File: config.mk
export PLATFORM = ihp-sg13g2
export DESIGN_NAME = adder_arbiter
export DESIGN_NICKNAME = d
export VERILOG_FILES = /design/src/rtl/adder_arb_pkg.sv /design/src/rtl/adder_arb_rr_pick.sv /design/src/rtl/adder_arbiter.sv
export SDC_FILE = /design/constraint.sdc
export NUM_CORES = 1
export LEC_CHECK = 0
export BUFFER_PORTS_ARGS = -buffer_cell sg13g2_buf_2
export CORE_MARGIN = 35
export CORE_UTILIZATION = 54
export CTS_CLUSTER_DIAMETER = 80
export CTS_CLUSTER_SIZE = 7
export DETAILED_ROUTE_END_ITERATION = 16
export GPL_TIMING_DRIVEN = 0
export HOLD_SLACK_MARGIN = 0.15
export PLACE_DENSITY = 0.92
export SLEW_MARGIN = 20
export SYNTH_ARGS = -nofsm -noshare
export SYNTH_HDL_FRONTEND = slang
export SYNTH_SLANG_ARGS = --single-unit
File: constraint.sdc
create_clock -name clk -period 3.9 [get_ports clk]
set_input_delay 1.17 -clock clk [delete_from_list [all_inputs] [get_ports clk]]
set_output_delay 1.17 -clock clk [all_outputs]
set_load 0.05 [all_outputs]
File: src/rtl/adder_arb_pkg.sv
// Shared types and sizing helpers for the adder_arbiter block.
// ADDER_ARB_FIXED_PRIO_EN (optional) selects fixed-priority arbitration.
package adder_arb_pkg;

    typedef enum logic [1:0] {
        IDLE = 2'd0,
        EXEC = 2'd1,
        RESP = 2'd2
    } state_e;

    localparam int NREQ_DEF  = 4;
    localparam int WIDTH_DEF = 2;

    // Index width for a requester vector; never narrower than one bit.
    function automatic int idx_w(input int n);
        return (n <= 1) ? 1 : $clog2(n);
    endfunction

endpackage

File: src/rtl/adder_arb_rr_pick.sv
// Combinational winner picker: round-robin from ptr, or lowest index first
// when ADDER_ARB_FIXED_PRIO_EN is defined.
module adder_arb_rr_pick
    import adder_arb_pkg::*;
#(
    parameter int NREQ = NREQ_DEF,
    parameter int IW   = idx_w(NREQ_DEF)
) (
    input  logic [NREQ-1:0] req_masked,
    input  logic [IW-1:0]   ptr,
    output logic [NREQ-1:0] onehot,
    output logic [IW-1:0]   idx,
    output logic            found
);

    logic [IW-1:0] cand_s;

`ifdef ADDER_ARB_FIXED_PRIO_EN
    logic unused_ptr_s;
    assign unused_ptr_s = ^ptr;
`endif

    // First requesting candidate in search order wins.
    always_comb begin
        onehot = '0;
        idx    = '0;
        found  = 1'b0;
        cand_s = '0;
        for (int i = 0; i < NREQ; i++) begin
`ifdef ADDER_ARB_FIXED_PRIO_EN
            cand_s = IW'(i);
`else
            cand_s = IW'((int'(ptr) + i) % NREQ);
`endif
            if (!found && req_masked[cand_s]) begin
                found          = 1'b1;
                onehot[cand_s] = 1'b1;
                idx            = cand_s;
            end else begin
                found = found;
            end
        end
    end

endmodule

File: src/rtl/adder_arbiter.sv
// Arbiter/sequencer sharing one combinational adder among NREQ requesters.
// ADDER_ARB_FIXED_PRIO_EN (optional) replaces round-robin with fixed priority.
module adder_arbiter
    import adder_arb_pkg::*;
#(
    parameter int NREQ  = NREQ_DEF,
    parameter int WIDTH = WIDTH_DEF
) (
    input  logic                        clk,
    input  logic                        rst_n,
    input  logic [NREQ-1:0]             req,
    input  logic [NREQ-1:0][WIDTH-1:0]  a_i,
    input  logic [NREQ-1:0][WIDTH-1:0]  b_i,
    input  logic [NREQ-1:0]             cin_i,
    output logic [NREQ-1:0]             gnt,
    output logic [NREQ-1:0]             done,
    output logic [WIDTH-1:0]            sum_o,
    output logic                        cout_o,
    output logic                        busy,
    output logic [WIDTH-1:0]            add_a,
    output logic [WIDTH-1:0]            add_b,
    output logic                        add_cin,
    input  logic [WIDTH-1:0]            add_sum,
    input  logic                        add_cout
);

    localparam int IW = idx_w(NREQ);

    state_e            state_r, next_s;
    logic [WIDTH-1:0]  a_r, b_r;
    logic              cin_r;
    logic [NREQ-1:0]   gnt_r, done_r, mask_r;
    logic [WIDTH-1:0]  sum_r;
    logic              cout_r, busy_r;
    logic [IW-1:0]     ptr_s;

    logic [NREQ-1:0]   pick_onehot_s;
    logic [IW-1:0]     pick_idx_s;
    logic              pick_found_s;
    logic              take_s;
    logic [NREQ-1:0]   gnt_d_s, done_d_s;
    logic              busy_d_s;

    adder_arb_rr_pick #(
        .NREQ (NREQ),
        .IW   (IW)
    ) u_pick (
        .req_masked (req & ~mask_r),
        .ptr        (ptr_s),
        .onehot     (pick_onehot_s),
        .idx        (pick_idx_s),
        .found      (pick_found_s)
    );

    assign take_s = (state_r == IDLE) && pick_found_s;

    // FSM state register.
    always_ff @(posedge clk or negedge rst_n) begin
        if (!rst_n) begin
            state_r <= IDLE;
        end else begin
            state_r <= next_s;
        end
    end

    // FSM next-state logic: one transaction is always IDLE -> EXEC -> RESP.
    always_comb begin
        next_s = state_r;
        case (state_r)
            IDLE:    next_s = pick_found_s ? EXEC : IDLE;
            EXEC:    next_s = RESP;
            RESP:    next_s = IDLE;
            default: next_s = IDLE;
        endcase
    end

    // FSM output decode: adder drive plus next values of registered outputs.
    always_comb begin
        add_a    = '0;
        add_b    = '0;
        add_cin  = 1'b0;
        gnt_d_s  = '0;
        done_d_s = '0;
        case (state_r)
            IDLE: begin
                if (pick_found_s) begin
                    gnt_d_s = pick_onehot_s;
                end else begin
                    gnt_d_s = '0;
                end
            end
            EXEC: begin
                add_a    = a_r;
                add_b    = b_r;
                add_cin  = cin_r;
                done_d_s = gnt_r;
            end
            RESP: begin
                done_d_s = '0;
            end
            default: begin
                gnt_d_s  = '0;
                done_d_s = '0;
            end
        endcase
        busy_d_s = (next_s != IDLE);
    end

    // Output registers, operand latch and result capture.
    always_ff @(posedge clk or negedge rst_n) begin
        if (!rst_n) begin
            gnt_r  <= '0;
            done_r <= '0;
            busy_r <= 1'b0;
            mask_r <= '0;
            a_r    <= '0;
            b_r    <= '0;
            cin_r  <= 1'b0;
            sum_r  <= '0;
            cout_r <= 1'b0;
        end else begin
            gnt_r  <= gnt_d_s;
            done_r <= done_d_s;
            busy_r <= busy_d_s;
            // done is only set in RESP, so this masks exactly the next IDLE cycle
            mask_r <= done_r;
            if (take_s) begin
                a_r   <= a_i[pick_idx_s];
                b_r   <= b_i[pick_idx_s];
                cin_r <= cin_i[pick_idx_s];
            end else begin
                a_r   <= a_r;
                b_r   <= b_r;
                cin_r <= cin_r;
            end
            if (state_r == EXEC) begin
                sum_r  <= add_sum;
                cout_r <= add_cout;
            end else begin
                sum_r  <= sum_r;
                cout_r <= cout_r;
            end
        end
    end

`ifdef ADDER_ARB_FIXED_PRIO_EN
    assign ptr_s = '0;
`else
    logic [IW-1:0] ptr_r;

    // Round-robin pointer: index just after the last winner.
    always_ff @(posedge clk or negedge rst_n) begin
        if (!rst_n) begin
            ptr_r <= '0;
        end else if (take_s) begin
            if (int'(pick_idx_s) == NREQ - 1) begin
                ptr_r <= '0;
            end else begin
                ptr_r <= pick_idx_s + IW'(1'b1);
            end
        end else begin
            ptr_r <= ptr_r;
        end
    end

    assign ptr_s = ptr_r;
`endif

    assign gnt    = gnt_r;
    assign done   = done_r;
    assign busy   = busy_r;
    assign sum_o  = sum_r;
    assign cout_o = cout_r;

endmodule

==> results of run 1 <==
cell families (layout without fill, tap and decap cells):
logic type,after synthesis,in the layout,share of synthesized area (%)
AND/OR/NAND/NOR,33,33,14.3
buffers and inverters,9,69,4.90
multiplexers,13,13,15.6
flip-flops,25,25,57.0
AO/OA/AOI/OAI,17,17,8.18
cells in the mapped netlist (all sizes together):
cell	instances	area, um2
a21o	2	25.4
a21oi	3	27.2
a221oi	1	14.5
a22oi	5	54.2
and2	10	90.7
and3	1	12.7
buf	4	76.2
dfrbpq	25	1220
inv	5	29.0
mux2	8	145
mux4	5	191
nand2	6	43.5
nand2b	4	47.2
nand3	1	9.07
nand3b	2	25.4
nor2	3	21.8
nor2b	3	27.2
nor3	1	9.07
nor4	1	10.9
o21ai	6	54.4
or2	1	9.07
worst max-delay path by stage:
stage | from | end | slack [ps] | cells past startpoint
after floorplan | req[1] | a_r[0] | 1800 | 6
after global placement | req[1] | cin_r | 1630 | 7
after detailed placement | req[1] | b_r[1] | 1590 | 7
after CTS | state_r[0] | add_a[1] | 1440 | 5
after global routing | state_r[0] | add_a[1] | 1320 | 5
final | state_r[0] | add_a[1] | 1480 | 5
metrics by stage:
stage	total power, mW	setup WS (ps)
after floorplan	0.821	1800
after global placement	0.913	1630
after detailed placement	0.933	1590
after CTS	1.01	1440
after global routing	1.05	1320
final	1.00	1480
worst max-delay path: stages (launching register included):
cell	delay [ps]
dfrbpq_1	210
nor2b_1	230
buf_1	150
buf_1	170
and2_1	130
buf_2	150
state kept, by name, summed over array words and instances (netlist names):
name and flops:
a_r 2, b_r 2, busy 1, cin_r 1, cout_o 1, done 4
gnt 4, mask_r 4, ptr_r 2, state_r 2, sum_o 2
per-layer routing:
layer / track usage (%) / share of wire [%]
Metal5: 0 / 0.59
Metal4: 0 / 3.6
Metal2: 9.76 / 52
Metal3: 6.32 / 44
report_power, final:
group / internal (mW) / total [mW] / switching (mW)
clock: 0.0280 / 0.0797 / 0.0516
sequential: 0.470 / 0.500 / 0.0304
combinational: 0.193 / 0.423 / 0.230
layout make-up:
cell class | instances | area share [%]
clock buffer | 5 | 1.70
sequential | 25 | 45.9
timing repair buffer | 52 | 17.2
inverter | 5 | 1.09
clock inverter | 3 | 0.612
multi-input combinational | 63 | 30.7
buffer | 4 | 2.86
cells in the final DEF (no fill, tap or decap), types with 5 or more instances in the layout:
| cell | n |
|---|---|
| nand2_1 | 6 |
| mux4_1 | 5 |
| buf_1 | 8 |
| and2_1 | 10 |
| o21ai_1 | 6 |
| inv_1 | 7 |
| mux2_1 | 8 |
| a22oi_1 | 5 |
| dfrbpq_1 | 25 |
| buf_2 | 51 |
==> run_results.csv, run 1 <==
group,metric,value,unit
floorplanning,fp-row-count,15,
critical_path,r2r-start,"ptr_r[1]",
global_routing,gr-total-overflow,0,
critical_path,cp-end-kind,"primary output",
detailed_routing,vias,933,
timing,skew,5.77,ps
detailed_routing,wl_metal4,183,um
clocking,cts_tree,"done",
floorplanning,die_area,17700,um2
floorplanning,die_h,133,um
detailed_routing,drt_pass1_iterations,4,
min_path,min-delay-start,"done[0]",
clocking,cts_made_buffers,5,
critical_path,critPathMaxFanout,8,
clocking,hold_buffers,0,
critical_path,criticalPathCategory,"reg2out",
pwr,ir_worst_vdd,2370,uV
floorplanning,initial_core_util,60.3,%
floorplanning,core_area,3570,um2
place,dp.cells,149,
layout,antenna_cells,0,
place,gp_congestion,0.582,
pwr,p_per_area,376,nW/um2
pwr,leakagePower,75.0,nW
timing,holdWs,216,ps
critical_path,start_kind,"register",
min_path,hp-class,"reg2reg",
timing,setup_tns,0,ps
layout,fin_util,74.9,%
critical_path,r2r_slack,2430,ps
timing,setup-violations-final,0,
global_routing,grt_pass1_vias,944,
critical_path,cp.arrival,1250,ps
global_routing,antenna_found_initial,0,
yosys,ys_types,26,
detailed_routing,postRouteAntennaNets,0,
critical_path,r2r_cells,8,
place,port_buffers,45,
floorplanning,ios,46,
layout,fin_nets,185,
clocking,htree_levels,2,
min_path,worst_hold_path.endpoint,"mask_r[0]",
floorplanning,die_w,133,um
yosys,ys_ff_latch,25,
timing,fin_crit_sh,62.0,%
timing,final_hold_viol_count,0,
clocking,clk_path_buf_depth,2,
detailed_routing,drc,0,
detailed_routing,drt_iter0_markers,37,
clocking,cts-root-buf,"buf_2",
clocking,path_clk_slew,70,ps
timing,period_minus_slack,2420,ps
floorplanning,tap-cell-count,0,
global_routing,gr-usage-all-layers,3.93,%
clocking,clkSinkCount,25,
timing,worstMarginPinSlew,261,ps
layout,layoutNonFillerInstCount,157,
min_path,hold_depth,0,
yosys,yosysWarnings,1,
yosys,synthesis.area,2150,um2
yosys,synthCells,97,
run_status,outcome,"finished, final reports clean",
clocking,cts_setup_buffers,0,
timing,rsz0062_at_grt,"no",
timing,slew_violations,0,
flow_run,maxCapViolations,0,
yosys,synth_nets,126,
yosys,syn_area_per_cell,22.1,um2
global_routing,grt_pass1_wl,7350,um
layout,drive_gt1_share,35.7,%
detailed_routing,routed_via_density,5.94,
detailed_routing,route.metal3.wl,2250,um
timing,drv_fanout,0,
place,placed_cell_area,2610,um2
layout,fillers,159,
layout,post-route-cell-area,2670,um2
detailed_routing,wl_per_cell,32.3,um
clocking,clkLatencyLatePin,200,ps
layout,area_delta_synth_final,24.2,%
yosys,synth.yosys.seq_area_share,57.0,%
detailed_routing,wl_metal2,2620,um
timing,fmax,0.414,GHz
global_routing,grt_max_degree,9,
critical_path,worstPathRequired,2730,ps
clocking,cts_resized,0,
timing,slew_headroom,89.6,%
place,dp_hpwl,4220,um
layout,seq_area,1220,um2
layout,multi_input_area,818,um2
detailed_routing,routed_wl,5080,um
critical_path,regToRegEndpoint,"a_r[0]",
No activity file was read; power rests on OpenSTA's default activity.
==> run 2, diff against run 1 <==
CORE_UTILIZATION = 50   (was 54)
PLACE_DENSITY = 0.87   (was 0.92)
clock period = 2.55 ns   (was 3.9 ns; I/O delays follow)
==> run_results.csv, run 2 (same netlist as run 1, synthesis figures left out) <==
group,metric,value,unit
run_status,outcome,"finished, final reports clean",
timing,skew,7.37,ps
min_path,hp-class,"reg2reg",
timing,final_hold_viol_count,0,
detailed_routing,drc,0,
global_routing,grt_pass1_vias,962,
global_routing,grt_pass1_wl,7000,um
timing,slew_violations,0,
flow_run,maxCapViolations,0,
detailed_routing,vias,917,
timing,fin_crit_sh,78.5,%
detailed_routing,wl_per_cell,31.6,um
min_path,min-delay-start,"done[1]",
clocking,clk_path_buf_depth,2,
timing,fmax,0.500,GHz
layout,fillers,187,
clocking,htree_levels,2,
pwr,p_per_area,574,nW/um2
timing,rsz0062_at_grt,"no",
global_routing,grt_max_degree,9,
timing,setup_tns,0,ps
detailed_routing,drt_iter0_markers,39,
layout,area_delta_synth_final,24.2,%
layout,antenna_cells,0,
clocking,clkSinkCount,25,
global_routing,gr-usage-all-layers,3.69,%
place,dp_hpwl,4200,um
clocking,hold_buffers,0,
critical_path,worstPathRequired,1790,ps
floorplanning,core_area,3950,um2
floorplanning,die_h,136,um
clocking,cts-root-buf,"buf_2",
global_routing,gr-total-overflow,0,
detailed_routing,routed_via_density,5.84,
critical_path,criticalPathCategory,"reg2out",
clocking,path_clk_slew,70,ps
detailed_routing,drt_pass1_iterations,4,
layout,seq_area,1220,um2
layout,drive_gt1_share,35.7,%
clocking,cts_setup_buffers,0,
critical_path,r2r-start,"ptr_r[1]",
layout,mostFrequentLayoutCells,"buf_2, dfrbpq_1, and2_1",
clocking,cts_made_buffers,5,
critical_path,cp-end-kind,"primary output",
pwr,ir_worst_vdd,4640,uV
timing,slew_headroom,89.9,%
critical_path,cp.arrival,1240,ps
layout,final_common_cell,"buf_2",
floorplanning,ios,46,
detailed_routing,postRouteAntennaNets,0,
clocking,clkLatencyLatePin,210,ps
place,port_buffers,45,
floorplanning,tap-cell-count,0,
floorplanning,fp-row-count,16,
critical_path,startpoint,"state_r[0]",
clocking,cts_tree,"done",
detailed_routing,routed_wl,4970,um
timing,period_minus_slack,2000,ps
timing,setup-violations-final,0,
pwr,leakagePower,97.6,nW
global_routing,antenna_found_initial,0,
timing,worstMarginPinSlew,252,ps
timing,drv_fanout,0,
layout,fin_util,67.6,%
critical_path,start_kind,"register",
floorplanning,die_area,18400,um2
layout,multi_input_area,818,um2
layout,fin_nets,185,
place,gp_congestion,0.570,
critical_path,critPathMaxFanout,8,
floorplanning,initial_core_util,54.4,%
floorplanning,die_w,136,um
clocking,cts_resized,0,
## run 2: cell counts in the layout (fill, tap and decap cells not counted)
No cell type changed its count.
## run 2: area by class of cell
cell class	instances	area share, %
plain buffers	4	2.86
multi-input cells	63	30.7
clock inverters	3	0.612
flip-flops and latches	25	45.9
repair buffers	52	17.2
clock buffers	5	1.70
inverters	5	1.09
## run 2: worst paths after layout
check | end | slack, ps | depth (start not counted)
worst max-delay path | add_b[1] | 550 | 5
worst min-delay path | mask_r[1] | 220 | 0
worst max register to register | a_r[1] | 1090 | 8
worst min register to register | mask_r[1] | 220 | 0
max in group asynchronous | done[2] | 1440 | 3
min in group asynchronous | mask_r[2] | 990 | 3
## run 2: metrics by stage
step / instances / setup WS, ps / power, mW / hold slack (ps) / cell area (um2)
final: 157 / 549 / 1.53 / 217 / 2670
after detailed placement: 149 / 632 / 1.43 / 196 / 2610
after global placement: 142 / 681 / 1.40 / 197 / 2560
after global routing: 157 / 402 / 1.60 / 227 / 2670
after CTS: 157 / 505 / 1.55 / 217 / 2670
after floorplan: 97 / 859 / 1.26 / 249 / 2150
## run 2: critical path: stages (launching register included)
cell	delay [ps]
dfrbpq_1	210
nor2b_1	240
buf_1	140
buf_1	170
and2_1	130
buf_2	150
## run 2: routing by layer
layer	vias up	global-route usage [%]	routed length, um
Metal3	20	6.16	2320
Metal4	0	0	55
Metal1	488	-	-
Metal2	409	8.89	2590
Metal5	-	0	0
## run 2: power by group
part / switching [mW] / internal [mW]
clock: 0.0795 / 0.0429
combinational: 0.349 / 0.295
sequential: 0.0486 / 0.718
total: 0.477 / 1.06
==> run 3, diff against run 2 <==
CORE_UTILIZATION = 45   (was 50)
PLACE_DENSITY = 0.83   (was 0.87)
clock period = 1.8 ns   (was 2.55 ns; I/O delays follow)
==> run_results.csv, run 3 (same netlist as run 1, synthesis figures left out) <==
group,metric,value,unit
timing,worstMarginPinSlew,246,ps
pwr,p_seq_share,49.7,%
timing,final_hold_viol_count,0,
clocking,cts_resized,1,
timing,skew,9.43,ps
floorplanning,die_w,139,um
flow_run,maxCapViolations,0,
layout,final_common_cell,"buf_2",
layout,antenna_cells,0,
timing,slew_headroom,90.2,%
place,dp_hpwl,4240,um
timing,period_minus_slack,1630,ps
detailed_routing,drt_iter0_markers,43,
pwr,ir_worst_vdd,5430,uV
clocking,clkSinkCount,25,
timing,setup_tns,0,ps
place,gp_congestion,0.554,
clocking,cts_setup_buffers,0,
pwr,p_clk_share,8.2,%
floorplanning,ios,46,
clocking,htree_levels,2,
floorplanning,core_area,4410,um2
detailed_routing,vias,938,
clocking,cts-root-buf,"buf_2",
pwr,leakagePower,123,nW
layout,area_delta_synth_final,24.2,%
pwr,comb_power_share,42.1,%
floorplanning,die_area,19300,um2
pwr,p_int,1.50,mW
floorplanning,die_h,139,um
layout,drive_gt1_share,37.2,%
timing,fin_crit_sh,90.7,%
detailed_routing,drc,0,
clocking,path_clk_slew,80,ps
clocking,clkLatencyLatePin,210,ps
place,post-place-ws,141,ps
critical_path,cp.arrival,1090,ps
pwr,p_per_area,818,nW/um2
critical_path,worstPathRequired,1260,ps
timing,rsz0062_at_grt,"no",
clocking,cts_made_buffers,5,
global_routing,antenna_found_initial,0,
detailed_routing,postRouteAntennaNets,0,
timing,drv_fanout,0,
timing,fmax,0.612,GHz
timing,setup_slack,167,ps
layout,fin_nets,184,
detailed_routing,routed_wl,5070,um
floorplanning,fp-row-count,17,
layout,fillers,242,
place,port_buffers,45,
global_routing,grt_max_degree,9,
run_status,outcome,"finished, final reports clean",
detailed_routing,drt_pass1_iterations,4,
detailed_routing,routed_via_density,6.01,
critical_path,critPathMaxFanout,8,
min_path,hp-class,"reg2reg",
clocking,clk_path_buf_depth,2,
clocking,cts_tree,"done",
critical_path,cp-end-kind,"primary output",
layout,mostFrequentLayoutCells,"buf_2, dfrbpq_1, and2_1",
global_routing,gr-total-overflow,0,
floorplanning,initial_core_util,48.7,%
critical_path,criticalPathCategory,"reg2out",
pwr,switching_share,31.2,%
global_routing,grt_pass1_wl,7020,um
detailed_routing,wl_per_cell,32.5,um
floorplanning,tap-cell-count,0,
timing,setup-violations-final,0,
clocking,hold_buffers,0,
global_routing,gr-usage-all-layers,3.45,%
global_routing,grt_pass1_vias,951,
pwr,power_switching,0.681,mW
timing,slew_violations,0,
critical_path,start_kind,"register",
-- run 3: cell types whose count changed in the layout (fill, tap and decap cells not counted), sizes merged --
cell / delta
buf: -1
-- run 3: worst max-delay path, cell delays in order (launching register included) --
cell      delay (ps)
dfrbpq_1         210
nor2b_2          170
buf_1            120
buf_2            130
and2_1           110
buf_2            150
-- run 3: power by group through the flow --
stage	Combinational, mW	Clock, mW	Sequential, mW
2_1_floorplan	0.557	0	1.22
3_3_place_gp	0.885	0	1.09
3_5_place_dp	0.926	0	1.10
4_1_cts	0.928	0.183	1.09
5_1_grt	0.980	0.202	1.10
6_report	0.918	0.179	1.09
-- run 3: final timing paths --
check	startpoint	to	slack [ps]	cells after the start
max	state_r[0]	add_b[0]	170	5
min in group asynchronous	rst_n	mask_r[0]	670	2
min reg2reg	done[0]	mask_r[0]	210	0
max reg2reg	ptr_r[1]	cin_r	360	8
max in group asynchronous	rst_n	done[1]	840	3
min	done[0]	mask_r[0]	210	0
-- run 3: stage by stage --
stage	util, %	std cells	hold WS (ps)	power [mW]	area (um2)
2_1_floorplan	-	97	249	1.78	2150
3_3_place_gp	58.0	142	196	1.98	2560
3_5_place_dp	58.9	148	202	2.03	2600
4_1_cts	60.4	156	221	2.20	2670
5_1_grt	60.5	156	228	2.28	2670
6_report	60.5	156	214	2.18	2670
-- run 3: routing by layer --
| layer | vias to the layer above | wire, um | share of wire (%) | global-route usage, % |
|---|---|---|---|---|
| Metal1 | 483 | - | - | - |
| Metal2 | 417 | 2180 | 43 | 6.94 |
| Metal3 | 36 | 2710 | 53 | 6.80 |
| Metal4 | 2 | 168 | 3.3 | 0.0227 |
| Metal5 | - | 6 | 0.12 | 0 |
-- run 3: final cells by class --
| cell class | instances | area, um2 | share of cell area, % |
|---|---|---|---|
| inverters | 5 | 29.0 | 1.09 |
| multi-input cells | 63 | 822 | 30.8 |
| clock inverters | 3 | 16.3 | 0.612 |
| flip-flops and latches | 25 | 1220 | 45.9 |
| repair buffers | 51 | 454 | 17.0 |
| clock buffers | 5 | 45.4 | 1.70 |
| plain buffers | 4 | 76.2 | 2.86 |
